### src/rtl/song_sequencer.sv
// Game-flow controller: countdown, note fetch/decode from a synchronous ROM,
// per-note hit windowing and per-song statistics.
module song_sequencer #(
    parameter int unsigned TICKS_PER_BEAT  = 6_250_000,
    parameter int unsigned COUNTDOWN_BEATS = 4,
    parameter int unsigned ADDR_W          = 8
) (
    input  logic              clk,
    input  logic              reset,
    input  logic              start,
    input  logic              hit,
    output logic [ADDR_W-1:0] rom_addr,
    input  logic [7:0]        rom_data,
    output logic [3:0]        correct_note,
    output logic              note_valid,
    output logic              beat_pulse,
    output logic [2:0]        state,
    output logic [7:0]        streak,
    output logic [7:0]        max_streak,
    output logic [ADDR_W:0]   notes_hit,
    output logic [ADDR_W:0]   notes_total,
    output logic              song_done
);

    typedef enum logic [2:0] {
        S_IDLE      = 3'd0,
        S_COUNTDOWN = 3'd1,
        S_FETCH     = 3'd2,
        S_DECODE    = 3'd3,
        S_PLAY      = 3'd4,
        S_DONE      = 3'd5
    } state_t;

    localparam int unsigned LEN_MAX = ((COUNTDOWN_BEATS > 15) ? COUNTDOWN_BEATS : 15) * TICKS_PER_BEAT;
    localparam int unsigned LEN_W   = $clog2(LEN_MAX + 1);
    localparam int unsigned TICK_W  = $clog2(TICKS_PER_BEAT);
    localparam int unsigned STAT_W  = ADDR_W + 1;

    localparam logic [LEN_W-1:0]  CD_LEN    = LEN_W'(COUNTDOWN_BEATS * TICKS_PER_BEAT - 1);
    localparam logic [LEN_W-1:0]  TPB_LEN   = LEN_W'(TICKS_PER_BEAT);
    localparam logic [TICK_W-1:0] TICK_LAST = TICK_W'(TICKS_PER_BEAT - 1);

    state_t              state_q, state_d;
    logic [TICK_W-1:0]   tick_q, tick_d;
    logic [LEN_W-1:0]    len_q, len_d;
    logic [ADDR_W-1:0]   addr_q, addr_d;
    logic [3:0]          note_q, note_d;
    logic                valid_q, valid_d;
    logic                flag_q, flag_d;
    logic [7:0]          streak_q, streak_d;
    logic [7:0]          max_q, max_d;
    logic [STAT_W-1:0]   hits_q, hits_d;
    logic [STAT_W-1:0]   total_q, total_d;
    logic                done_q, done_d;

    logic                start_song;
    logic [3:0]          code;
    logic [3:0]          dur;
    logic [7:0]          streak_inc;

    assign code       = rom_data[7:4];
    assign dur        = (rom_data[3:0] == 4'd0) ? 4'd1 : rom_data[3:0];
    assign streak_inc = (streak_q == 8'hFF) ? 8'hFF : streak_q + 8'd1;

    always_comb begin
        state_d    = state_q;
        tick_d     = tick_q;
        len_d      = len_q;
        addr_d     = addr_q;
        note_d     = note_q;
        valid_d    = valid_q;
        flag_d     = flag_q;
        streak_d   = streak_q;
        max_d      = max_q;
        hits_d     = hits_q;
        total_d    = total_q;
        done_d     = 1'b0;
        start_song = 1'b0;

        if (state_q == S_COUNTDOWN || state_q == S_PLAY) begin
            tick_d = (tick_q == TICK_LAST) ? '0 : tick_q + TICK_W'(1);
            len_d  = len_q - LEN_W'(1);
        end

        case (state_q)
            S_IDLE: begin
                if (start) start_song = 1'b1;
            end
            S_COUNTDOWN: begin
                if (len_q == '0) state_d = S_FETCH;
            end
            S_FETCH: begin
                note_d  = '0;
                valid_d = 1'b0;
                state_d = S_DECODE;
            end
            S_DECODE: begin
                if (code == 4'hF) begin
                    state_d = S_DONE;
                    done_d  = 1'b1;
                end else begin
                    state_d = S_PLAY;
                    note_d  = code;
                    valid_d = (code != 4'd0);
                    flag_d  = 1'b0;
                    tick_d  = '0;
                    len_d   = LEN_W'(dur) * TPB_LEN - LEN_W'(1);
                end
            end
            S_PLAY: begin
                if (hit && valid_q) flag_d = 1'b1;
                if (len_q == '0) begin
                    note_d  = '0;
                    valid_d = 1'b0;
                    // A hit on the final cycle is folded in directly, since the flag
                    // would only become visible after the note has already closed.
                    if (valid_q) begin
                        total_d = total_q + STAT_W'(1);
                        if (flag_q || hit) begin
                            hits_d   = hits_q + STAT_W'(1);
                            streak_d = streak_inc;
                            max_d    = (streak_inc > max_q) ? streak_inc : max_q;
                        end else begin
                            streak_d = '0;
                        end
                    end
                    if (addr_q == '1) begin
                        state_d = S_DONE;
                        done_d  = 1'b1;
                    end else begin
                        addr_d  = addr_q + ADDR_W'(1);
                        state_d = S_FETCH;
                    end
                end
            end
            S_DONE: begin
                if (start) start_song = 1'b1;
            end
            default: state_d = S_IDLE;
        endcase

        if (start_song) begin
            state_d  = S_COUNTDOWN;
            tick_d   = '0;
            len_d    = CD_LEN;
            addr_d   = '0;
            note_d   = '0;
            valid_d  = 1'b0;
            flag_d   = 1'b0;
            streak_d = '0;
            max_d    = '0;
            hits_d   = '0;
            total_d  = '0;
        end
    end

    always_ff @(posedge clk) begin
        if (reset) begin
            state_q  <= S_IDLE;
            tick_q   <= '0;
            len_q    <= '0;
            addr_q   <= '0;
            note_q   <= '0;
            valid_q  <= 1'b0;
            flag_q   <= 1'b0;
            streak_q <= '0;
            max_q    <= '0;
            hits_q   <= '0;
            total_q  <= '0;
            done_q   <= 1'b0;
        end else begin
            state_q  <= state_d;
            tick_q   <= tick_d;
            len_q    <= len_d;
            addr_q   <= addr_d;
            note_q   <= note_d;
            valid_q  <= valid_d;
            flag_q   <= flag_d;
            streak_q <= streak_d;
            max_q    <= max_d;
            hits_q   <= hits_d;
            total_q  <= total_d;
            done_q   <= done_d;
        end
    end

    assign rom_addr     = addr_q;
    assign correct_note = note_q;
    assign note_valid   = valid_q;
    assign beat_pulse   = (state_q == S_COUNTDOWN || state_q == S_PLAY) && (tick_q == TICK_LAST);
    assign state        = state_q;
    assign streak       = streak_q;
    assign max_streak   = max_q;
    assign notes_hit    = hits_q;
    assign notes_total  = total_q;
    assign song_done    = done_q;

endmodule

### config.mk
export PLATFORM = asap7
export DESIGN_NAME = song_sequencer
export DESIGN_NICKNAME = d
export VERILOG_FILES = /design/src/rtl/song_sequencer.sv
export SDC_FILE = /design/constraint.sdc
export NUM_CORES = 1
export LEC_CHECK = 0
export BUFFER_PORTS_ARGS = -buffer_cell BUFx4_ASAP7_75t_R
export CAP_MARGIN = 0
export CELL_PAD_IN_SITES_DETAIL_PLACEMENT = 1
export CELL_PAD_IN_SITES_GLOBAL_PLACEMENT = 1
export CORE_MARGIN = 1.2
export CORE_UTILIZATION = 43
export CORNER = BC
export CTS_CLUSTER_SIZE = 28
export DETAILED_ROUTE_END_ITERATION = 8
export PLACE_DENSITY_LB_ADDON = 0.1
export SLEW_MARGIN = 20
export SYNTH_ARGS = -nofsm -noshare
export SYNTH_HDL_FRONTEND = slang
export SYNTH_SLANG_ARGS = --single-unit
### constraint.sdc
# times in ps, capacitances in fF
create_clock -name clk -period 270 [get_ports clk]
set_input_delay 13.5 -clock clk [delete_from_list [all_inputs] [get_ports clk]]
set_output_delay 13.5 -clock clk [all_outputs]
set_load 5 [all_outputs]
Word-level counts from Yosys, hierarchy flattened
Index checks and enable logic that the tools add are counted.

operators by class
  reductions and logical operators = 20
  multipliers = 1
  bitwise gates (word level) = 2
  $add $sub $neg = 7
  equality and inequality tests = 16
  $lt $le $gt $ge = 1
  muxes and demuxes = 32

operators by type and width
  kind                     number
  $mux W23                 4
  $mux W27                 3
  $sub A27 B1 Y27 const B  2
  $logic_not A27 Y1        1
  $mux W25                 1
  $add A23 B1 Y23 const B  1
  $eq A23 B23 Y1 const B   1
  $mul A4 B19 Y23 const B  1
  $add A9 B1 Y9 const B    2
  $reduce_and A3 Y1        6
  $add A8 B1 Y8 const B    2
  $eq A8 B8 Y1 const B     2
  $mux W8                  2
  $pmux W3 S5              1
  $mux W4                  3
  $pmux W4 S3              1
  $mux W1                  11
  $mux W3                  3
  $gt A8 B8 Y1             1
  $ne A2 B2 Y1 const B     4
  $eq A3 B2 Y1 const B     2
  $eq A3 B3 Y1 const B     2
  $ne A3 B3 Y1 const B     2
  $reduce_and A5 Y1        1
  15 further kinds         20

word-level totals
  word-level logic and storage cells = 93
  flip-flop bits (word level) = 102
  output and inout port bits = 52

Depth between registers and ports, before layout
Gate-level depths: netlist of the first run.

  word-level depth = 7
  mapped depth = 11

Least setup slack after synthesis of the first run
OpenSTA, ideal clock, no wires.

  path type = register to register
  start point = register len_q[3]
  end point = register hits_q[8], in the netlist notes_hit[8]
  stages on the path, launching flop included = 10
  clock period less this slack = 298.2 ps
  data arrival time = 283.3 ps
  data required time = 255.1 ps
  library setup time = 14.9 ps
  setup slack = -28.2 ps
  path buffers = 1
  path through = DFFHQNx1 AND5x2 NAND3x1 OR5x1 OR3x2 OR5x1 BUFx3 OR5x1 XNOR2x1 AND2x4

between the ends
  word-level cells in the longest chain between the ends = 2

ends and longest elaborated chain
  element                             RTL line  text
  from (decl)                         45        logic [LEN_W-1:0] len_q, len_d;
  from (signal assigned)              174       len_q <= len_d;
  $logic_not A27 Y1                   112       if (len_q == '0) begin
  $reduce_and A4 Y1 (no source line)  -
  to (signal assigned)                181       hits_q <= hits_d;
  to (decl)                           52        logic [STAT_W-1:0] hits_q, hits_d;

Every way passes these cells.
A chain may end at the register's enable or synchronous reset.

Worst setup path after layout of the first run
  start point = register streak_q[2], in the netlist streak[2]
  end point = register max_q[2], in the netlist max_streak[2]

between the ends
  word-level cells in the longest chain between the ends = 4

ends and longest elaborated chain
  element                                               RTL line  text
  from (decl)                                           50        logic [7:0] streak_q, streak_d;
  from (signal assigned)                                179       streak_q <= streak_d;
  $add A8 B1 Y8 / $eq A8 B8 Y1 (equally long branches)  63        assign streak_inc = (streak_q == 8'hFF) ? 8'hFF : streak_q + 8'd1;
  $mux W8 (*)                                           63
  $gt A8 B8 Y1                                          122       max_d = (streak_inc > max_q) ? streak_inc : max_q;
  $reduce_and A5 Y1 (no source line)                    -
  to (signal assigned)                                  180       max_q <= max_d;
  to (decl)                                             51        logic [7:0] max_q, max_d;

Every way passes the cells marked *; elsewhere a longest branch is shown, timed or not.

==> summary.md, run 1 <==
| Metric | Value |
|---|---|
| Worst setup path endpoint | `max_streak[2]$_SDFFE_PP0P_` |
| Placed insts | `881` |
| Finished Cell Area | `between 100 and 150 µm²` |
| Vias in the first global route | `approximately 6400` |
| Clk sinks | `roughly 100` |
| RePlAce Congestion | `0.576` |
| IO Port Bufs | `between 60 and 70` |
| Yosys reg bits | `between 100 and 150` |
| Nets | `821` |
| Antenna Nets Post-Route | `0` |
| Worst r2r src | `streak[2]$_SDFFE_PP0P_` |
| Initial Util | `0.440` |
| Core area | `about 190 µm²` |
| Max Freq | `between 3000 and 4000 MHz` |
| Mean Syn Cell Area | `about 0.13 µm²` |
| Type of the worst min-delay path | `primary input to flip-flop` |
| Status | `finished, violations left` |
| Total global routing overflow | `0` |
| WHS Path Cells | `4` |
| IR drop worst, VDD | `around 4.0 mV` |
| Syn_nets | `between 600 and 700` |
| Synthesis-to-finish area growth | `23.1%` |
| Synthesized instance count | `~670` |
| Max-cap viol count | `0` |
| PD cells | `around 11000 mW/mm²` |
| Share of cells above drive strength 1 | `0.431` |
| Clock buffer depth | `2` |
| Sequential fraction of the synthesis area | `0.351` |
| Tmin final | `approximately 270 ps` |
| Crit. Startpoint | `streak[2]$_SDFFE_PP0P_` |
| Die Span Y | `roughly 16 µm` |
| Rows | `51` |
| Total CTS buffers | `9` |
| CTS tree | `done` |
| Setup crit end kind | `flip-flop` |
| Clk slew on worst S/H paths | `~24 ps` |
| Crit share post-route | `1.01` |
| Setup Crit Path Kind | `flip-flop to flip-flop` |
| Worst-Skew Late Latency | `52 ps` |
| Placed Area | `approximately 100 µm²` |
| Post-Syn Area | `roughly 85 µm²` |
| Crit path max-delay cell type | `DFFHQNx1` |
| Worst-path maximum fanout | `7` |
| Unrepaired setup endpoints after global routing | `true` |
| Inserted Diodes | `0` |
| Worst setup margin | `-2.75 ps` |
| YS warnings | `1` |
| Rel. slew slack | `0.723` |
| Final Setup Violations | `4` |
| Die width | `around 16 µm` |
| WP data required | `between 300 and 400 ps` |
| Distinct cells, synth | `37` |
| Slowest stage delay, CP | `approximately 44 ps` |
| Failing checks | `setup timing` |
| Non-Filler Instances | `roughly 900` |
| Global-route wire length before repair | `3.10 mm` |
| Leak | `around 76 nW` |
| Die Area | `270 µm²` |
| Ys flop type | `DFFHQNx1` |
| Average wire per standard cell | `~2.1 µm` |
| Arr. time, crit path | `about 310 ps` |
| Asr flop ratio synth | `0` |
| Clock Skews | `roughly 5.3 ps` |
| Crit-path cells | `OR4x2 -> BUFx6f -> OR4x1 -> OA21x2 -> AOI21x1 -> OA211x2 -> AO221x1 -> BUFx3 -> AND5x2 -> AO21x1` |
| Slew @ Worst Pin | `88.6 ps` |
| Detail Placement HPWL | `around 1.5 mm` |
| Top-area cell type share of the netlist area | `0.351` |
| Gr usage total | `0.0879` |
| FF-to-FF End | `max_streak[2]$_SDFFE_PP0P_` |
| Setup_tns | `-8.45 ps` |
| Root Driver | `BUFx4` |
| CP startpoint kind | `flip-flop` |
| Final Max Tran Viols | `0` |
| DRT Pass-1 Iters | `4` |
| FF-to-FF path depth | `10` |
| Area leader, netlist | `DFFHQNx1` |
| Hold Violations, Final | `0` |
| Largest net degree at the start of global routing | `27` |
| # DRC | `0` |
| Main area contributors after synthesis | `DFFHQNx1 (35%), AND3x1 (6.5%), XNOR2x2 (4.9%)` |
| DRT iter0 DRCs | `134` |
| WL final | `~1.9 mm` |
| Vias per inst | `approximately 7.1` |
| Io pins | `64` |
| DR vias | `~6500` |
| Reg2reg setup slack | `-3 ps` |
| H-Tree Depth | `3` |
[cell families (layout without fill, tap and decap cells)]
group | Yosys count | in the layout | synth area share
compound gates | 132 | 132 | 0.175
xor+xnor | 52 | 52 | 0.0993
fa+ha+maj | 3 | 3 | 0.00465
buf+inv | 107 | 251 | 0.0681
flops | 102 | 102 | 0.351
simple gates | 273 | 274 | 0.302
[cells in the final DEF, fill, tap and decap left out, types with 7 or more instances in the layout]
| cell type | count |
|---|---|
| DFFHQNx1 | 102 |
| BUFx3 | 83 |
| INVx1 | 75 |
| BUFx4 | 72 |
| AND3x1 | 63 |
| AND2x2 | 42 |
| OA21x2 | 34 |
| OR3x1 | 32 |
| NAND2x1 | 32 |
| NOR2x1 | 30 |
| AO21x1 | 27 |
| XNOR2x2 | 26 |
| XOR2x2 | 21 |
| AND4x1 | 18 |
| AOI21x1 | 18 |
| OR2x2 | 14 |
| OA211x2 | 13 |
| OR4x1 | 11 |
| OAI21x1 | 11 |
| AO32x1 | 9 |
| AND5x2 | 8 |
| BUFx2 | 8 |
| OR5x1 | 7 |
| AO221x1 | 7 |
[worst min-delay path by stage]
stage / slack [ps] / to / startpoint
6_report: 3 / correct_note[3]$_SDFFE_PP0P_ / rom_data[7]
5_1_grt: 1 / correct_note[3]$_SDFFE_PP0P_ / rom_data[7]
4_1_cts: 2 / correct_note[3]$_SDFFE_PP0P_ / rom_data[7]
3_5_place_dp: 41 / rom_addr[7]$_SDFFE_PP0P_ / rom_addr[7]$_SDFFE_PP0P_
3_3_place_gp: 41 / rom_addr[7]$_SDFFE_PP0P_ / rom_addr[7]$_SDFFE_PP0P_
2_1_floorplan: 28 / correct_note[0]$_SDFFE_PP0P_ / rom_data[4]
[final cells by class]
cell class,instances,area (µm²)
Clock buffer,12,1.39
Timing Repair Buffer,159,15.0
Inverter,76,3.35
Multi-Input combinational cell,461,51.0
Fill cell,1347,88.3
Tap cell,102,2.97
Clock inverter,4,0.846
Sequential cell,102,29.7
[sequential cells by signal (all words and copies together) (netlist names)]
| register | flops |
|---|---|
| note_valid | 1 |
| song_done | 1 |
| flag_q | 1 |
| correct_note | 4 |
| max_streak | 8 |
| rom_addr | 8 |
| notes_total | 9 |
| notes_hit | 9 |
| streak | 8 |
| len_q | 27 |
| state | 3 |
| tick_q | 23 |
[critical path, delay by kind of cell, from the launching register on]
family	cells	cell delay, ps
AND/OR/NAND/NOR	3	92
AO/OA/AOI/OAI	5	86
flip-flops	1	44
buffers and inverters	2	39
[per-layer routing]
metal / part of all wire / global-route usage / wire length, µm / up-vias
M7: 0 / 0 / 0 / -
M6: 0 / 0 / 0 / 0
M5: 0.022 / 0.0191 / 42 / 0
M4: 0.054 / 0.0187 / 104 / 47
M3: 0.52 / 0.192 / 1010 / 252
M2: 0.40 / 0.192 / 771 / 3587
M1: - / - / - / 2588
[synthesized netlist by cell type (21+ instances only)]
| cell | number |
|---|---|
| AND2x2 | 42 |
| OR3x1 | 33 |
| NOR2x1 | 30 |
| DFFHQNx1 | 102 |
| INVx1 | 75 |
| XOR2x2 | 21 |
| BUFx2 | 23 |
| OA21x2 | 34 |
| AO21x1 | 28 |
| NAND2x1 | 33 |
| AND3x1 | 63 |
| XNOR2x2 | 26 |
[power breakdown]
group	internal, W	switching (W)	total [W]	leakage [nW]
combinational	0.0000824	0.0000793	0.000162	57.4
clock	0.000137	0.000213	0.000350	1.43
sequential	0.000580	0.00000877	0.000589	16.7
[per-stage QoR]
step / utilization / worst slack (ps) / total power [W] / hold WS (ps)
global route: 0.542 / -8.59 / 0.00113 / 1.20
global placement: 0.520 / -6.22 / 0.000766 / 40.6
CTS: 0.537 / 0.587 / 0.00110 / 1.87
finish: 0.542 / -2.75 / 0.00110 / 3.33
floorplan: - / -19.6 / 0.000732 / 27.6
detailed placement: 0.520 / -8.31 / 0.000767 / 41.4
[repair_timing]
action                                  CTS  global route
setup buffers                             3             7
gates cloned                              0             1
resized for setup                         5             3
hold buffers                              8             0
endpoints found under the setup margin   11            14
pin swaps                                 2            14
endpoints found under the hold margin    22             0
Power figures use the tool's default switching activity.
==> run 2: changes to the inputs <==
--- a/config.mk
+++ b/config.mk
@@ -14,7 +14,7 @@
 export CORNER = BC
 export CTS_CLUSTER_SIZE = 28
 export DETAILED_ROUTE_END_ITERATION = 8
-export PLACE_DENSITY_LB_ADDON = 0.1
+export PLACE_DENSITY = 0.78
 export SLEW_MARGIN = 20
 export SYNTH_ARGS = -nofsm -noshare
 export SYNTH_HDL_FRONTEND = slang
==> run 2 against run 1 <==
- the run now ends clean
- non-clock buffer count shrank 2
- clock power grew 11%
- first-iteration DRC count shrank 7.5%
- cell count shrank 0.22%
- via count is essentially flat
- register-to-register slack gained 4 ps
- sequential power is essentially flat
- die area is the same
- power grew 3.5%
==> summary.md, run 2 (synthesized netlist as in run 1, its figures left out) <==
| Metric | Value |
|---|---|
| Average wire per standard cell | `2.12 µm (was 2.10 µm)` |
| Total CTS buffers | `9 (unchanged)` |
| Crit share post-route | `0.994 (was 1.01)` |
| IO Port Bufs | `63 (unchanged)` |
| Tmin final | `268 ps (was 273 ps)` |
| Unrepaired setup endpoints after global routing | `true (unchanged)` |
| Finished Cell Area | `104 µm² (about the same)` |
| Die width | `16.4 µm (unchanged)` |
| Antenna Nets Post-Route | `0 (unchanged)` |
| Gr usage total | `0.0879 (about the same)` |
| Final Setup Violations | `0 (was 4)` |
| WL final | `1.93 mm (about the same)` |
| Synthesis-to-finish area growth | `22.5% (was 23.1%)` |
| Die Area | `270 µm² (unchanged)` |
| Inserted Diodes | `0 (unchanged)` |
| CP startpoint kind | `flip-flop (unchanged)` |
| Vias per inst | `7.08 (was 7.07)` |
| Clock buffer depth | `2 (unchanged)` |
| Crit path max-delay cell type | `OR4x2 (was DFFHQNx1)` |
| Initial Util | `0.440 (unchanged)` |
| PD cells | `11000 mW/mm² (was 10500 mW/mm²)` |
| Detail Placement HPWL | `1.50 mm (was 1.47 mm)` |
| Final Max Tran Viols | `0 (unchanged)` |
| WP data required | `313 ps (was 312 ps)` |
| Crit-path cells | `OR4x2 -> BUFx6f -> OR4x1 -> OA21x2 -> AOI21x1 -> OA211x2 -> AO221x1 -> BUFx3 -> AND5x2 -> AO21x1 (unchanged)` |
| Vias in the first global route | `6376 (was 6427)` |
| CTS tree | `done (unchanged)` |
| Share of cells above drive strength 1 | `0.429 (was 0.431)` |
| IR drop worst, VDD | `3.37 mV (was 4.01 mV)` |
| Slowest stage delay, CP | `45 ps (was 44 ps)` |
| End-of-flow core utilization | `0.539 (was 0.542)` |
| Status | `finished clean (was finished, violations left)` |
| Clk slew on worst S/H paths | `24 ps (about the same)` |
| Worst-path maximum fanout | `8 (was 7)` |
| Placed Area | `100 µm² (about the same)` |
| M4 wire len | `109 µm (was 104 µm)` |
| Rel. slew slack | `0.735 (was 0.723)` |
| H-Tree Depth | `3 (unchanged)` |
| Type of the worst min-delay path | `primary input to flip-flop (unchanged)` |
| Slew @ Worst Pin | `84.8 ps (was 88.6 ps)` |
| RePlAce Congestion | `0.564 (was 0.576)` |
| Nets | `819 (was 821)` |
| Largest registers | `len_q x27, tick_q x23 (unchanged)` |
| DRT iter0 DRCs | `124 (was 134)` |
| Io pins | `64 (unchanged)` |
| DRT Pass-1 Iters | `4 (unchanged)` |
| Die Span Y | `16.4 µm (unchanged)` |
| Worst-Skew Late Latency | `51 ps (was 52 ps)` |
| Post-route M2 wirelength | `738 µm (was 771 µm)` |
| Wire length on M3 | `1.04 mm (was 1.01 mm)` |
| Clk sinks | `102 (unchanged)` |
| Setup Crit Path Kind | `flip-flop to flip-flop (unchanged)` |
| Max Freq | `3720 MHz (was 3670 MHz)` |
| Leading cell type in the layout, fill and taps excluded | `DFFHQNx1 (unchanged)` |
| Global-route wire length before repair | `3.06 mm (was 3.10 mm)` |
| Core area | `193 µm² (unchanged)` |
| Rows | `51 (unchanged)` |
| DR vias | `6472 (was 6474)` |
| # DRC | `0 (unchanged)` |
| Leak | `75.6 nW (about the same)` |
| Hold Violations, Final | `0 (unchanged)` |
| Setup crit end kind | `flip-flop (unchanged)` |
| Max FFs per register | `27 (unchanged)` |
| Root Driver | `BUFx4 (unchanged)` |
| Total global routing overflow | `0 (unchanged)` |
| Largest register by flop count | `len_q (unchanged)` |
| Max-cap viol count | `0 (unchanged)` |
| Clock Skews | `4.14 ps (was 5.35 ps)` |
| Commonest non-fill, non-tap cells in the layout | `DFFHQNx1 (101), BUFx3 (83), INVx1 (75) (was DFFHQNx1 (102), BUFx3 (83), INVx1 (75))` |
| Fill cells | `1378 (was 1347)` |
| Largest net degree at the start of global routing | `23 (was 27)` |
| Arr. time, crit path | `311 ps (was 315 ps)` |
## run 2: worst max-delay path, delay by kind of cell (launching register included)
| family | cells | cell delay [ps] |
|---|---|---|
| buf+inv | 2 | 40 |
| simple gates | 3 | 93 |
| flops | 1 | 41 |
| compound gates | 5 | 85 |
## run 2: layout make-up
class | instances | area (µm²) | share of cell area
timing repair buffer | 157 | 14.7 | 0.142
sequential | 102 | 29.8 | 0.287
multi-input combinational | 461 | 50.9 | 0.490
tap | 102 | 2.97 | 0.0286
clock buffer | 14 | 1.90 | 0.0183
inverter | 76 | 3.35 | 0.0323
clock inverter | 2 | 0.219 | 0.00211
## run 2: power by group
group,switching (W),internal (W),total (W),leakage (nW)
Clock,0.000204,0.000183,0.000388,1.77
Combinational,0.0000801,0.0000822,0.000162,57.0
Sequential,0.00000840,0.000580,0.000588,16.8
Total,0.000293,0.000845,0.00114,75.6
## run 2: metal layers
layer,global-route usage,share of wire,vias up
M1,-,-,2584
M6,0,0,0
M3,0.199,0.54,264
M2,0.183,0.38,3574
M5,0.0245,0.024,0
M4,0.0153,0.056,50
M7,0,0,-
## run 2: final timing paths
| kind | from | end | cells past startpoint | slack (ps) |
|---|---|---|---|---|
| setup / recovery | streak[3]$_SDFFE_PP0P_ | max_streak[5]$_SDFFE_PP0P_ | 10 | 2 |
| hold / removal | rom_data[6] | correct_note[2]$_SDFFE_PP0P_ | 4 | 4 |
| setup reg to reg | streak[3]$_SDFFE_PP0P_ | max_streak[5]$_SDFFE_PP0P_ | 10 | 2 |
| hold reg to reg | rom_addr[7]$_SDFFE_PP0P_ | rom_addr[7]$_SDFFE_PP0P_ | 1 | 40 |
## run 2: through the flow
step | instances | worst slack [ps] | TNS (ps) | power, W | hold WS [ps]
after detailed placement | 882 | -11.0 | -69.7 | 0.000768 | 39.3
after global placement | 882 | -7.81 | -38.7 | 0.000765 | 38.7
after floorplan | 669 | -19.6 | -172 | 0.000732 | 27.6
final | 914 | 1.52 | 0 | 0.00114 | 3.56
after global routing | 914 | -2.63 | -7.60 | 0.00116 | 0.960
after CTS | 908 | 2.06 | 0 | 0.00114 | 1.68
## run 2: repair_timing
item	4_1_cts	5_1_grt
hold buffers	8	0
cloned	0	1
endpoints found under the hold margin	23	0
setup buffers	2	5
gates resized for setup	5	4
pin swaps	2	11
setup endpoints to repair	10	14
==> run 3: changes to the inputs <==
==> constraint.sdc (replaced) <==
# times in ps, capacitances in fF
create_clock -name clk -period 245 [get_ports clk]
set_input_delay 12.25 -clock clk [delete_from_list [all_inputs] [get_ports clk]]
set_output_delay 12.25 -clock clk [all_outputs]
set_load 5 [all_outputs]
==> run 3 against run 2 <==
- the flow now finishes with violations (setup timing)
- routed wire length is 4.5% higher
- clock-buffer cell count fell by 4
- combinational power increased by 17%
- critical path type unchanged
- critical endpoint is now max_streak[3]$_SDFFE_PP0P_
- largest power group unchanged
- highest routed layer unchanged
==> summary.md, run 3 (synthesized netlist as in run 1, its figures left out) <==
| Metric | Value |
|---|---|
| Average wire per standard cell | `2.09 µm (was 2.12 µm)` |
| Total CTS buffers | `9 (unchanged)` |
| Leading cell type in the layout, fill and taps excluded | `BUFx3 (was DFFHQNx1)` |
| Max FFs per register | `27 (unchanged)` |
| Worst r2r src | `streak[3]$_SDFFE_PP0P_ (unchanged)` |
| Failing checks | `setup timing` |
| Reg2reg setup slack | `-24 ps (was 2 ps)` |
| Non-Filler Instances | `965 (was 914)` |
| Unrepaired setup endpoints after global routing | `true (unchanged)` |
| WHS Path Cells | `4 (unchanged)` |
| Inserted Diodes | `0 (unchanged)` |
| Pint | `0.000905 W (was 0.000845 W)` |
| Final Max Tran Viols | `0 (unchanged)` |
| WL final | `2.02 mm (was 1.93 mm)` |
| Commonest non-fill, non-tap cells in the layout | `BUFx3 (116), DFFHQNx1 (102), INVx1 (74) (was DFFHQNx1 (101), BUFx3 (83), INVx1 (75))` |
| Setup crit end kind | `flip-flop (unchanged)` |
| Global-route wire length before repair | `3.17 mm (was 3.06 mm)` |
| Root Driver | `BUFx4 (unchanged)` |
| Rows | `51 (unchanged)` |
| Worst-path maximum fanout | `7 (was 8)` |
| Seq pwr share | `0.515 (was 0.517)` |
| Rel. slew slack | `0.727 (was 0.735)` |
| Combinational power share | `0.150 (was 0.143)` |
| Type of the worst min-delay path | `primary input to flip-flop (unchanged)` |
| H-Tree Depth | `3 (unchanged)` |
| Largest register by flop count | `len_q (unchanged)` |
| CP startpoint kind | `flip-flop (unchanged)` |
| Vias in the first global route | `6718 (was 6376)` |
| DRT iter0 DRCs | `115 (was 124)` |
| Vias per inst | `7.01 (was 7.08)` |
| Worst Hold End | `len_q[12]$_SDFF_PP0_ (was correct_note[2]$_SDFFE_PP0P_)` |
| FF-to-FF End | `max_streak[3]$_SDFFE_PP0P_ (was max_streak[5]$_SDFFE_PP0P_)` |
| Clock Skews | `5.19 ps (was 4.14 ps)` |
| Max Freq | `3710 MHz (was 3720 MHz)` |
| # DRC | `0 (unchanged)` |
| Antenna Nets Post-Route | `0 (unchanged)` |
| Clk sinks | `102 (unchanged)` |
| Worst setup margin | `-24.3 ps (was 1.52 ps)` |
| Crit share post-route | `1.10 (was 0.994)` |
| Sw Pwr | `0.000354 W (was 0.000293 W)` |
| WP data required | `288 ps (was 313 ps)` |
| Core area | `193 µm² (unchanged)` |
| FF-to-FF path depth | `10 (unchanged)` |
| Pre-CTS WS | `-32.5 ps (was -11.0 ps)` |
| Largest registers | `len_q x27, tick_q x23 (unchanged)` |
| Hold_sp | `rom_data[2] (was rom_data[6])` |
| Multi-input gate area | `51.3 µm² (was 50.9 µm²)` |
| Slew @ Worst Pin | `87.3 ps (was 84.8 ps)` |
| Tmin final | `269 ps (was 268 ps)` |
| Final Setup Violations | `30 (was 0)` |
| Clk slew on worst S/H paths | `26 ps (was 24 ps)` |
| Initial Util | `0.440 (unchanged)` |
| Largest net degree at the start of global routing | `21 (was 23)` |
| RePlAce Congestion | `0.567 (was 0.564)` |
| Die Area | `270 µm² (unchanged)` |
| PD cells | `11500 mW/mm² (was 11000 mW/mm²)` |
| Arr. time, crit path | `313 ps (was 311 ps)` |
| Setup Crit Path Kind | `flip-flop to flip-flop (unchanged)` |
| Synthesis-to-finish area growth | `29.5% (was 22.5%)` |
| Gr usage total | `0.0899 (was 0.0879)` |
| IR drop worst, VDD | `3.95 mV (was 3.37 mV)` |
| Total global routing overflow | `0 (unchanged)` |
| Die width | `16.4 µm (unchanged)` |
| Clock buffer depth | `2 (unchanged)` |
| Leak | `84.4 nW (was 75.6 nW)` |
| Status | `finished, violations left (was finished clean)` |
| Die Span Y | `16.4 µm (unchanged)` |
| Clock Power Share | `0.335 (was 0.341)` |
| Share of cells above drive strength 1 | `0.466 (was 0.429)` |
| Detail Placement HPWL | `1.50 mm (about the same)` |
| Io pins | `64 (unchanged)` |
| Nets | `870 (was 819)` |
| DRT Pass-1 Iters | `4 (unchanged)` |
| Hold Violations, Final | `0 (unchanged)` |
| Register area | `29.7 µm² (was 29.8 µm²)` |
| Worst-Skew Late Latency | `53 ps (was 51 ps)` |
| CTS tree | `done (unchanged)` |
| Placed insts | `912 (was 882)` |
| Max-cap viol count | `0 (unchanged)` |
| IO Port Bufs | `63 (unchanged)` |
| Switching share of power | `0.281 (was 0.257)` |
| Fill cells | `1371 (was 1378)` |
| DR vias | `6769 (was 6472)` |
-- run 3: what timing repair did --
item,4_1_cts,5_1_grt
resized for setup,9,16
hold buffers,9,1
cloned,2,1
setup endpoints to repair,32,43
pin swaps,30,12
endpoints found under the hold margin,13,1
setup buffers,16,9
-- run 3: cell type report --
type                       count  area share
clock buffer                  10      0.0124
clock inverter                 6     0.00983
inverter                      76      0.0307
multi-input combinational    462       0.467
sequential                   102       0.271
tap                          102      0.0271
timing repair buffer         207       0.182
-- run 3: per-layer routing --
metal / track usage / wire, µm
M7: 0 / 0
M6: 0 / 0
M2: 0.186 / 764
M4: 0.0194 / 125
M5: 0.0207 / 46
M3: 0.204 / 1080
-- run 3: worst max-delay path by stage --
stage	startpoint	to	slack (ps)	cells past startpoint
after global placement	state[0]$_SDFFE_PP0P_	tick_q[20]$_SDFF_PP0_	-27	8
after floorplan	state[2]$_SDFFE_PP0P_	tick_q[22]$_SDFF_PP0_	-45	10
final	streak[3]$_SDFFE_PP0P_	max_streak[3]$_SDFFE_PP0P_	-24	10
after global routing	streak[3]$_SDFFE_PP0P_	max_streak[3]$_SDFFE_PP0P_	-28	10
after detailed placement	state[0]$_SDFFE_PP0P_	tick_q[20]$_SDFF_PP0_	-33	8
after CTS	streak[1]$_SDFFE_PP0P_	max_streak[3]$_SDFFE_PP0P_	-22	10
-- run 3: metrics by stage --
step | hold slack, ps | setup TNS, ps | total power [W] | instance area (µm²) | util
final | 2.76 | -395 | 0.00126 | 110 | 0.570
after global routing | 1.89 | -574 | 0.00129 | 110 | 0.570
after CTS | 0.228 | -350 | 0.00126 | 108 | 0.562
after detailed placement | 39.5 | -581 | 0.000854 | 103 | 0.536
after global placement | 39.0 | -462 | 0.000851 | 103 | 0.536
after floorplan | 26.4 | -794 | 0.000808 | 86.7 | -
-- run 3: power by group through the flow --
stage	sequential (W)	clock (W)	combinational, W
after global placement	0.000674	0	0.000177
after CTS	0.000648	0.000426	0.000185
after floorplan	0.000677	0	0.000131
after global routing	0.000649	0.000442	0.000195
final	0.000649	0.000422	0.000189
after detailed placement	0.000674	0	0.000179
-- run 3: critical path, stage by stage, from the launching register on --
cell and delay [ps]:
DFFHQNx1 41, OR4x2 43, BUFx6f 19, OR4x1 24
OA21x2 18, AOI21x1 10, OA211x2 23, AO221x2 26
BUFx6f 16, AND5x2 23, AO21x1 13
